==> src/rtl/board_pkg.sv <==
// Shared types and sizes for the match-3 board sequencing logic.
package board_pkg;

    localparam int BOARD_DIM  = 8;
    localparam int CELL_BITS  = 3;
    localparam int BOARD_BITS = BOARD_DIM * BOARD_DIM * CELL_BITS;
    localparam int SCORE_W    = 16;
    localparam int COMBO_W    = 4;
    localparam int COUNT_W    = 7;
    localparam int PROD_W     = 11;

    typedef enum logic [2:0] {
        ST_IDLE,
        ST_CHECK,
        ST_UNDO,
        ST_CLEAR,
        ST_REFRESH,
        ST_FILL,
        ST_DONE,
        ST_ERROR
    } seq_state_t;

    // Score accumulation clamps at the top of the score range.
    function automatic logic [SCORE_W-1:0] sat_add(input logic [SCORE_W-1:0] a,
                                                  input logic [PROD_W-1:0]  b);
        logic [SCORE_W:0] sum;
        sum = {1'b0, a} + {{(SCORE_W + 1 - PROD_W){1'b0}}, b};
        return sum[SCORE_W] ? {SCORE_W{1'b1}} : sum[SCORE_W-1:0];
    endfunction

endpackage

==> src/rtl/wait_timer.sv <==
// Per-state wait counter; expired flags the last permitted cycle of a wait state.
module wait_timer #(
    parameter int LIMIT = 255
) (
    input  logic clk,
    input  logic reset,
    input  logic clear,
    input  logic enable,
    output logic expired
);

    localparam int CW = $clog2(LIMIT + 1);

    logic [CW-1:0] count;
    logic [CW-1:0] elapsed;

    // clear marks the first cycle of a new state, so that cycle counts as zero.
    assign elapsed = clear ? '0 : count;
    assign expired = enable && (elapsed >= CW'(LIMIT - 1));

    always_ff @(posedge clk or posedge reset) begin
        if (reset) begin
            count <= '0;
        end else if (!enable) begin
            count <= '0;
        end else if (!expired) begin
            count <= elapsed + 1'b1;
        end
    end

endmodule

==> src/rtl/board_sequencer.sv <==
// Move sequencer: swap check, clear/refresh/fill cascade, combo and score tracking.
//   state      | meaning
//   IDLE       | waiting for a swap
//   CHECK      | match detector evaluating the board
//   UNDO       | no match on first check, revert swap
//   CLEAR      | eliminating marked cells
//   REFRESH    | gravity/compaction running
//   FILL       | refilling empty cells
//   DONE       | cascade finished, board stable
//   ERROR      | wait timeout, held until reset
module board_sequencer
    import board_pkg::*;
#(
    parameter int TIMEOUT_CYCLES = 255,
    parameter int MAX_COMBO      = 15
) (
    input  logic               clk,
    input  logic               reset,
    input  logic               swap_req,
    output logic               swap_ack,
    output logic               match_start,
    input  logic               match_done,
    input  logic               match_found,
    input  logic [COUNT_W-1:0] match_count,
    output logic               clear_start,
    input  logic               clear_done,
    output logic               ok_to_refresh,
    input  logic               refreshed,
    output logic               fill_start,
    input  logic               fill_done,
    output logic               swap_undo,
    output logic               settle_done,
    output logic               busy,
    output logic [COMBO_W-1:0] combo,
    output logic [SCORE_W-1:0] score,
    output logic               error
);

    seq_state_t         state;
    logic               timer_clr;
    logic               wait_en;
    logic               expired;
    logic [COMBO_W-1:0] combo_next;
    logic [PROD_W-1:0]  product;

    assign wait_en = (state == ST_CHECK) || (state == ST_CLEAR) ||
                     (state == ST_REFRESH) || (state == ST_FILL);
    assign busy    = !((state == ST_IDLE) || (state == ST_ERROR));

    assign combo_next = (combo >= COMBO_W'(MAX_COMBO)) ? COMBO_W'(MAX_COMBO) : combo + 1'b1;
    assign product    = PROD_W'(match_count) * PROD_W'(combo_next);

    wait_timer #(.LIMIT(TIMEOUT_CYCLES)) u_wait_timer (
        .clk     (clk),
        .reset   (reset),
        .clear   (timer_clr),
        .enable  (wait_en),
        .expired (expired)
    );

    always_ff @(posedge clk or posedge reset) begin
        if (reset) begin
            state         <= ST_IDLE;
            swap_ack      <= 1'b0;
            match_start   <= 1'b0;
            clear_start   <= 1'b0;
            ok_to_refresh <= 1'b0;
            fill_start    <= 1'b0;
            swap_undo     <= 1'b0;
            settle_done   <= 1'b0;
            combo         <= '0;
            score         <= '0;
            error         <= 1'b0;
            timer_clr     <= 1'b0;
        end else begin
            swap_ack    <= 1'b0;
            match_start <= 1'b0;
            clear_start <= 1'b0;
            fill_start  <= 1'b0;
            swap_undo   <= 1'b0;
            settle_done <= 1'b0;
            timer_clr   <= 1'b0;
            case (state)
                ST_IDLE: begin
                    if (swap_req) begin
                        state       <= ST_CHECK;
                        swap_ack    <= 1'b1;
                        match_start <= 1'b1;
                        combo       <= '0;
                        timer_clr   <= 1'b1;
                    end
                end
                ST_CHECK: begin
                    // A done arriving alongside its own start pulse is stale.
                    if (match_done && !match_start) begin
                        timer_clr <= 1'b1;
                        if (match_found) begin
                            state       <= ST_CLEAR;
                            clear_start <= 1'b1;
                            combo       <= combo_next;
                            score       <= sat_add(score, product);
                        end else if (combo == '0) begin
                            state     <= ST_UNDO;
                            swap_undo <= 1'b1;
                        end else begin
                            state       <= ST_DONE;
                            settle_done <= 1'b1;
                        end
                    end else if (expired) begin
                        state <= ST_ERROR;
                        error <= 1'b1;
                    end
                end
                ST_CLEAR: begin
                    if (clear_done && !clear_start) begin
                        state         <= ST_REFRESH;
                        ok_to_refresh <= 1'b1;
                        timer_clr     <= 1'b1;
                    end else if (expired) begin
                        state <= ST_ERROR;
                        error <= 1'b1;
                    end
                end
                ST_REFRESH: begin
                    if (refreshed) begin
                        state         <= ST_FILL;
                        ok_to_refresh <= 1'b0;
                        fill_start    <= 1'b1;
                        timer_clr     <= 1'b1;
                    end else if (expired) begin
                        state         <= ST_ERROR;
                        ok_to_refresh <= 1'b0;
                        error         <= 1'b1;
                    end
                end
                ST_FILL: begin
                    if (fill_done && !fill_start) begin
                        state       <= ST_CHECK;
                        match_start <= 1'b1;
                        timer_clr   <= 1'b1;
                    end else if (expired) begin
                        state <= ST_ERROR;
                        error <= 1'b1;
                    end
                end
                ST_UNDO, ST_DONE: begin
                    state <= ST_IDLE;
                end
                ST_ERROR: begin
                    error <= 1'b1;
                end
                default: begin
                    state <= ST_IDLE;
                end
            endcase
        end
    end

endmodule
==> config.mk <==
export PLATFORM = ihp-sg13g2
export DESIGN_NAME = board_sequencer
export DESIGN_NICKNAME = d
export VERILOG_FILES = /design/src/rtl/board_pkg.sv /design/src/rtl/wait_timer.sv /design/src/rtl/board_sequencer.sv
export SDC_FILE = /design/constraint.sdc
export NUM_CORES = 1
export LEC_CHECK = 0
export BUFFER_PORTS_ARGS = -buffer_cell sg13g2_buf_2
export CORE_MARGIN = 20
export CORE_UTILIZATION = 40
export CTS_BUF_LIST = sg13g2_buf_4 sg13g2_buf_8
export CTS_CLUSTER_SIZE = 6
export DETAILED_ROUTE_END_ITERATION = 10
export HOLD_SLACK_MARGIN = 0.03
export SLEW_MARGIN = 20
export SYNTH_ARGS = -nofsm -noshare
export SYNTH_HDL_FRONTEND = slang
export SYNTH_SLANG_ARGS = --single-unit
export TNS_END_PERCENT = 10
==> constraint.sdc <==
create_clock -name clk -period 7.5 [get_ports clk]
set_input_delay 1.5 -clock clk [delete_from_list [all_inputs] [get_ports clk]]
set_output_delay 1.5 -clock clk [all_outputs]
set_load 0.01 [all_outputs]
==> flow_metrics.tcl, run 1 <==
set metrics [dict create \
    setup_tns_ns 0 \
    internal-power_mw 0.735 \
    synth_top_area_share_pct 24.8 \
    antenna_cells 0 \
    ioPinCount 44 \
    wl_metal3_um 7500 \
    slew_headroom_pct 83.4 \
    holdWs_ns 0.283 \
    outcome "completed" \
    startpoint "match_count[1]" \
    ys_seq_area_share_pct 24.8 \
    grtUsageTotal_pct 6.82 \
    place.gp.congestion 0.516 \
    cts_tree "done" \
    syn_area_um2 7910 \
    combPwrFrac_pct 55.7 \
    multi_input_area_um2 5130 \
    syn_inst 644 \
    cts_max_level 3 \
    drt-wirelength-per-cell_um 24.2 \
    postCtsSetupBuffers 0 \
    vias_per_cell 6.72 \
    worst_pin_slew_ns 0.416 \
    n_fill_cell 1229 \
    fin_util_pct 43.2 \
    num_rows 36 \
    r2r-start "combo[0]" \
    rsz0062_at_grt "false" \
    crit_path_max_fanout 8 \
    dp_hpwl_um 13500 \
    port_buffers 43 \
    netSwitchingFraction_pct 41.1 \
    ir_drop_uv 4510 \
    yosys_warnings 1 \
    ys.flop_type "dfrbpq_1" \
    timing.fmax_ghz 0.241 \
    critical_path_class "in -> reg" \
    seq_power_share_pct 32.9 \
    antenna_left 0 \
    start_kind "primary input" \
    fp.dieArea_um2 32600 \
    numCtsBuffers 9 \
    maxCapViolCount 0 \
    overflow 0 \
    yosys-top-cells-count "73 x nand2_1, 65 x o21ai_1, 48 x a21oi_1" \
    die_x_um 181 \
    hold_viol_final 0 \
    insertion_delay_ns 0.17 \
    post-synth-top-count-cell "nand2_1" \
    slew_viol_final 0 \
    die_y_um 181 \
    wl_metal4_um 560 \
    finalWirelength_um 16600 \
    grt_pass1_vias 4445 \
    avgSynthCellArea_um2 12.3 \
    clk_pin_slew_ns 0.03 \
    ys_ff_latch 40 \
    worst_ep_arrival_time_ns 4.18 \
    grt_start_max_net_pins 9 \
    cts_resized 0 \
    drv_fanout 0 \
    area.growth.synth_to_final_pct 4.15 \
    clockBufferDepth 2 \
    antenna_found_initial 0 \
    fin_nets 704 \
    wl_metal2_um 8570 \
    drt_first_pass_iters 5 \
    hold_path_class "reg -> reg" \
    power.switching_mw 0.513 \
    synth_cell_types 35 \
    drtIter0Drc 302 \
    powerDensity_nw_per_um2 152 \
    fin_worst_skew_ns 0.00236 \
    drive_gt1_share_pct 8.73 \
    core-area_um2 19100 \
    initial_core_util_pct 41.5 \
    mappedNetlistNets 659 \
    p_clk_share_pct 11.4 \
    min_from "error" \
    seq_area_um2 1960 \
    pre_cts_ws_ns 3.22 \
    setup_viol 0 \
    min_period_ns 4.14 \
    highest_layer "Metal4" \
    p_leak_nw 704 \
    worst_slack_ns 3.36 \
    yosysTopAreaCell "dfrbpq_1" \
    drc 0 \
    period_share_pct 55.2 \
    crit_path_end_kind "flop" \
    tapCellCount 0 \
    ctsRootBufferMaster "buf_8" \
    cts_num_sinks 40 \
    required_ns 7.53 \
    grt_pass1_wl_um 27100 \
    vias 4615 \
    postCtsHoldBufs 0 \
    synth_area_leaders "dfrbpq_1 25%, o21ai_1 7.5%, nand2_1 6.7%, xnor2_1 5.5%, a21oi_1 5.5%" \
]
## sequential cells by signal, summed over array words and instances, names as in the netlist
signal and cells:
score 16, u_wait_timer.count 8, combo 4, state 3, clear_start 1, error 1, fill_start 1, match_start 1
ok_to_refresh 1, settle_done 1, swap_ack 1, swap_undo 1, timer_clr 1
## logic make-up after synthesis
group                     after synthesis  share of synthesized area (%)
muxes                                  11                           2.52
buffers and inverters                  95                           10.4
xor gates and xnor gates               43                           7.89
DFF                                    40                           24.8
AOI/OAI and AO/OA                     166                           21.5
and+or+nand+nor                       289                           32.9
## cell type report
cell class              count  area share [%]
clock buffers               9            2.58
multi-input cells         509            62.2
flip-flops and latches     40            23.8
inverters                  40            2.64
repair buffers             89            8.79
## worst max-delay path, stage by stage
cell and delay [ns]:
buf_2 0.07, buf_1 0.15, buf_1 0.18, mux2_1 0.13, a221oi_1 0.07, a221oi_1 0.16, xnor2_1 0.20, or4_1 0.25
nand3b_1 0.06, nand4_1 0.22, nand3_1 0.10, nand4_1 0.22, a22oi_1 0.27, o21ai_1 0.12, nand3_1 0.10, buf_1 0.18
nor2_1 0.08, a221oi_1 0.12
## routing by layer
metal,up-vias,GRT usage [%]
Metal5,-,0
Metal4,0,0.0957
Metal3,128,10.7
Metal2,2126,17.2
Metal1,2361,-
## per-stage QoR
| step | cell area (um^2) | cells | total power [mW] |
|---|---|---|---|
| after floorplan | 7910 | 644 | 0.974 |
| after global placement | 8030 | 678 | 1.09 |
| after detailed placement | 8030 | 678 | 1.10 |
| after CTS | 8240 | 687 | 1.25 |
| after global routing | 8240 | 687 | 1.35 |
| final | 8240 | 687 | 1.25 |
## power groups by stage
stage	combinational, mW	sequential [mW]	clock (mW)
6_report	0.695	0.411	0.142
5_1_grt	0.774	0.420	0.153
4_1_cts	0.689	0.413	0.145
3_5_place_dp	0.688	0.415	0
3_3_place_gp	0.674	0.414	0
2_1_floorplan	0.576	0.398	0
## cell usage in the layout, fill, tap and decap left out, types with 9 or more instances in the layout
master	n
nand2_1	73
o21ai_1	65
a21oi_1	48
buf_1	46
nor2_1	43
buf_2	43
inv_1	40
dfrbpq_1	40
nand3_1	38
xnor2_1	30
nor3_1	24
nand4_1	22
a21o_1	21
and2_1	21
a221oi_1	15
a22oi_1	15
nand2b_1	14
xor2_1	13
and4_1	11
mux2_1	11
buf_8	9
## worst paths after layout
kind / to / slack [ns] / cells past startpoint
max: score[3] / 3.36 / 18
min: error / 0.28 / 1
max reg2reg: score[3] / 3.98 / 18
min reg2reg: error / 0.28 / 1
max in group asynchronous: score[14] / 5.31 / 4
min in group asynchronous: timer_clr / 1.67 / 2
(Power assumes the default switching activity.)
==> run 2: changes to the inputs <==
Clock period 7.5 ns to 4 ns, I/O delays scaled along.
==> flow_metrics.tcl, run 2 (synthesized netlist as in run 1, its figures left out) <==
set metrics [dict create \
    port_buffers 43 \
    tapCellCount 0 \
    antenna_cells 0 \
    drv_fanout 0 \
    postCtsHoldBufs 0 \
    antenna_left 0 \
    num_rows 36 \
    drc 0 \
    outcome "completed" \
    critPathTopFamily "simple AND/OR/NAND/NOR gates" \
    hold_viol_final 0 \
    drt-wirelength-per-cell_um 23.9 \
    fin_worst_skew_ns 0.00376 \
    dp_hpwl_um 13500 \
    maxCapViolCount 0 \
    holdWs_ns 0.288 \
    period_share_pct 87.1 \
    finalWirelength_um 16500 \
    required_ns 4.05 \
    clk_pin_slew_ns 0.03 \
    dpl-instance-area_um2 8040 \
    setup_viol 0 \
    worst_pin_slew_ns 0.421 \
    grtUsageTotal_pct 6.85 \
    area.growth.synth_to_final_pct 4.33 \
    critical_path_class "in -> reg" \
    largest-register "score" \
    fin_nets 706 \
    pre_cts_ws_ns 0.404 \
    insertion_delay_ns 0.17 \
    critPathSlowestCell "a22oi_1" \
    slew_headroom_pct 83.2 \
    slew_viol_final 0 \
    antenna_found_initial 0 \
    core-area_um2 19100 \
    cts_num_sinks 40 \
    drt_first_pass_iters 4 \
    layout_commonest_cell "nand2_1" \
    worst_slack_ns 0.516 \
    fp.dieArea_um2 32600 \
    place.gp.congestion 0.519 \
    cpPeakStageDelay_ns 0.28 \
    timing.fmax_ghz 0.287 \
    powerDensity_nw_per_um2 284 \
    initial_core_util_pct 41.5 \
    postCtsSetupBuffers 0 \
    ir_drop_uv 8370 \
    cts_max_level 3 \
    ctsRootBufferMaster "buf_8" \
    critPathBufInv 3 \
    hold_path_class "reg -> reg" \
    clockBufferDepth 2 \
    drtIter0Drc 253 \
    crit_path_max_fanout 8 \
    setup_tns_ns 0 \
    critical_path.most_common_cell "nand4_1" \
    final_cell_mix "73 x nand2_1, 65 x o21ai_1, 48 x a21oi_1, 48 x buf_1" \
    numCtsBuffers 9 \
    grt_start_max_net_pins 9 \
    vias 4608 \
    cts_tree "done" \
    final_area_um2 8250 \
    vias_per_cell 6.69 \
    grt_pass1_wl_um 27200 \
    crit_path_end_kind "flop" \
    worst_ep_arrival_time_ns 3.53 \
    cts_resized 0 \
    crit_chain "buf_2 -> buf_1 -> buf_1 -> mux2_1 -> a221oi_1 -> a221oi_1 -> xnor2_1 -> or4_1 -> nand3b_1 -> nand4_1 -> nand3_1 -> nand4_1 -> a22oi_1 -> o21ai_1 -> nand3_1 -> nand4_1 -> mux2_1" \
    p_leak_nw 704 \
    finalPower_mw 2.35 \
    min_period_ns 3.48 \
    ioPinCount 44 \
    die_y_um 181 \
    die_x_um 181 \
    overflow 0 \
    top_regs "score: 16 flops, u_wait_timer.count: 8 flops, combo: 4 flops" \
    largest_register_ffs 16 \
    rsz0062_at_grt "false" \
    drive_gt1_share_pct 8.71 \
    start_kind "primary input" \
    grt_pass1_vias 4432 \
]
==> run 2: final cells by class <==
cell class	count	area, um^2
multi-input combinational	509	5130
sequential	40	1960
fill	1227	10800
clock buffer	9	212
inverter	40	218
timing repair buffer	91	738
==> run 2: path summary, 6_finish.rpt <==
check	start	endpoint	slack (ns)	cells past startpoint
min	u_wait_timer.count[7]	u_wait_timer.count[7]	0.29	2
min reg2reg	u_wait_timer.count[7]	u_wait_timer.count[7]	0.29	2
max	match_count[1]	score[14]	0.52	17
max reg2reg	combo[0]	score[14]	0.69	16
min in group asynchronous	reset	u_wait_timer.count[2]	0.91	2
max in group asynchronous	reset	score[0]	2.43	5
==> run 2: through the flow <==
step           util [%]  cells
6_report           43.3    689
5_1_grt            43.3    689
4_1_cts            43.3    689
3_5_place_dp       42.2    680
3_3_place_gp       42.2    680
2_1_floorplan         -    644
==> run 2: power by group <==
| group | internal (mW) | total (mW) | switching (mW) |
|---|---|---|---|
| logic | 0.529 | 1.31 | 0.784 |
| clock network | 0.165 | 0.266 | 0.100 |
| registers | 0.688 | 0.769 | 0.0808 |
==> run 2: worst register-to-register path, stage delays in order (launching register included) <==
cell and delay, ns:
dfrbpq_1 0.23, buf_1 0.17, buf_1 0.18, a21o_1 0.25
nand2_1 0.11, a221oi_1 0.17, xor2_1 0.23, xor2_1 0.22
xor2_1 0.21, mux2_1 0.23, nand3_1 0.06, nand4_1 0.24
a22oi_1 0.28, o21ai_1 0.12, nand3_1 0.11, nand4_1 0.20
mux2_1 0.17
==> run 2: layer usage <==
layer | vias to the layer above | track usage (%) | wire (um)
Metal1 | 2367 | - | -
Metal2 | 2115 | 17.2 | 8520
Metal3 | 123 | 10.8 | 7440
Metal4 | 3 | 0.150 | 528
Metal5 | - | 0 | 5
==> run 3: changes to the inputs <==
Clock period 4 ns to 4.35 ns, I/O delays scaled along.
==> flow_metrics.tcl, run 3 (synthesized netlist as in run 1, its figures left out) <==
set metrics [dict create \
    r2r-start "combo[0]" \
    timing.reg2reg.setup_slack_ns 0.90 \
    multi_input_area_um2 5130 \
    port_buffers 43 \
    overflow 0 \
    top_regs "score: 16 flops, u_wait_timer.count: 8 flops, combo: 4 flops" \
    area.growth.synth_to_final_pct 4.15 \
    clk_pin_slew_ns 0.03 \
    vias_per_cell 6.62 \
    period_share_pct 81.7 \
    insertion_delay_ns 0.17 \
    powerDensity_nw_per_um2 261 \
    grt_pass1_vias 4371 \
    rr_worst_depth 17 \
    initial_core_util_pct 41.5 \
    antenna_found_initial 0 \
    seq_area_um2 1960 \
    wl_metal2_um 8510 \
    worst_ep_arrival_time_ns 3.59 \
    drt_first_pass_iters 4 \
    die_x_um 181 \
    timing.fmax_ghz 0.281 \
    fin_worst_skew_ns 0.00638 \
    grtUsageTotal_pct 6.83 \
    cts_max_level 3 \
    cts_num_sinks 40 \
    ctsRootBufferMaster "buf_8" \
    setup_tns_ns 0 \
    wl_metal3_um 7470 \
    outcome "completed" \
    min_period_ns 3.56 \
    ioPinCount 44 \
    hold_path_class "reg -> reg" \
    layout_commonest_cell "nand2_1" \
    r2r_end "score[3]" \
    largest_register_ffs 16 \
    numCtsBuffers 9 \
    fin_nets 704 \
    setup_viol 0 \
    num_rows 36 \
    dp_hpwl_um 13400 \
    start_kind "primary input" \
    fp.dieArea_um2 32600 \
    p_leak_nw 706 \
    drtIter0Drc 235 \
    die_y_um 181 \
    drv_fanout 0 \
    postCtsHoldBufs 0 \
    postCtsSetupBuffers 0 \
    slew_headroom_pct 82.3 \
    maxCapViolCount 0 \
    antenna_left 0 \
    critical_path_class "in -> reg" \
    grt_start_max_net_pins 9 \
    ir_drop_uv 11500 \
    finalWirelength_um 16600 \
    grt_pass1_wl_um 27100 \
    slew_viol_final 0 \
    finalPower_mw 2.15 \
    wl_metal4_um 652 \
    drc 0 \
    hold_viol_final 0 \
    drt-wirelength-per-cell_um 24.2 \
    crit_path_max_fanout 8 \
    drive_gt1_share_pct 8.73 \
    cts_resized 0 \
    final_cell_mix "73 x nand2_1, 65 x o21ai_1, 48 x a21oi_1" \
    core-area_um2 19100 \
    cts_tree "done" \
    vias 4549 \
    required_ns 4.39 \
    largest-register "score" \
    tapCellCount 0 \
    rsz0062_at_grt "false" \
    startpoint "match_count[1]" \
    antenna_cells 0 \
    n_fill_cell 1226 \
    clockBufferDepth 2 \
    endpoint "score[3]" \
    crit_path_end_kind "flop" \
    worst_pin_slew_ns 0.444 \
    place.gp.congestion 0.523 \
]
[run 3: critical path, cell delays in order]
cell      delay, ns
buf_2          0.07
buf_1          0.16
buf_1          0.19
mux2_1         0.13
a221oi_1       0.07
a221oi_1       0.16
xnor2_1        0.20
or4_1          0.25
nand3b_1       0.06
nand4_1        0.21
nand3_1        0.11
nand4_1        0.23
a22oi_1        0.27
o21ai_1        0.12
nand3_1        0.10
buf_1          0.18
nor2_1         0.09
a221oi_1       0.12
[run 3: per-layer routing]
| metal | vias up | GRT usage [%] | part of all wire, % |
|---|---|---|---|
| Metal1 | 2362 | - | - |
| Metal2 | 2054 | 17.4 | 51 |
| Metal3 | 133 | 10.6 | 45 |
| Metal4 | 0 | 0.232 | 3.9 |
| Metal5 | - | 0 | 0 |
[run 3: where the power goes]
| part | switching, mW | total [mW] | internal [mW] |
|---|---|---|---|
| clock network | 0.0974 | 0.250 | 0.152 |
| registers | 0.0786 | 0.711 | 0.633 |
| logic | 0.710 | 1.19 | 0.483 |
| total | 0.886 | 2.15 | 1.27 |
[run 3: worst min-delay path by stage]
stage                     startpoint                     to  slack (ns)  cells past startpoint
2_1_floorplan  u_wait_timer.count[7]  u_wait_timer.count[7]        0.27                      2
3_3_place_gp   u_wait_timer.count[7]  u_wait_timer.count[7]        0.28                      2
3_5_place_dp                   error                  error        0.29                      1
4_1_cts                        error                  error        0.30                      1
5_1_grt                        error                  error        0.31                      1
6_report       u_wait_timer.count[7]  u_wait_timer.count[7]        0.29                      2
[run 3: area by class of cell]
type                    count  share of cell area [%]
clock buffers               9                    2.58
repair buffers             89                    8.79
inverters                  40                    2.64
flip-flops and latches     40                    23.8
multi-input cells         509                    62.2
[run 3: metrics by stage]
| stage | cells | utilization (%) | setup WS, ns | instance area [um^2] | hold WS (ns) |
|---|---|---|---|---|---|
| 6_report | 687 | 43.2 | 0.794 | 8240 | 0.294 |
| 5_1_grt | 687 | 43.2 | 0.553 | 8240 | 0.307 |
| 4_1_cts | 687 | 43.2 | 0.833 | 8240 | 0.297 |
| 3_5_place_dp | 678 | 42.1 | 0.665 | 8030 | 0.289 |
| 3_3_place_gp | 678 | 42.1 | 0.802 | 8030 | 0.283 |
| 2_1_floorplan | 644 | - | 1.20 | 7910 | 0.268 |
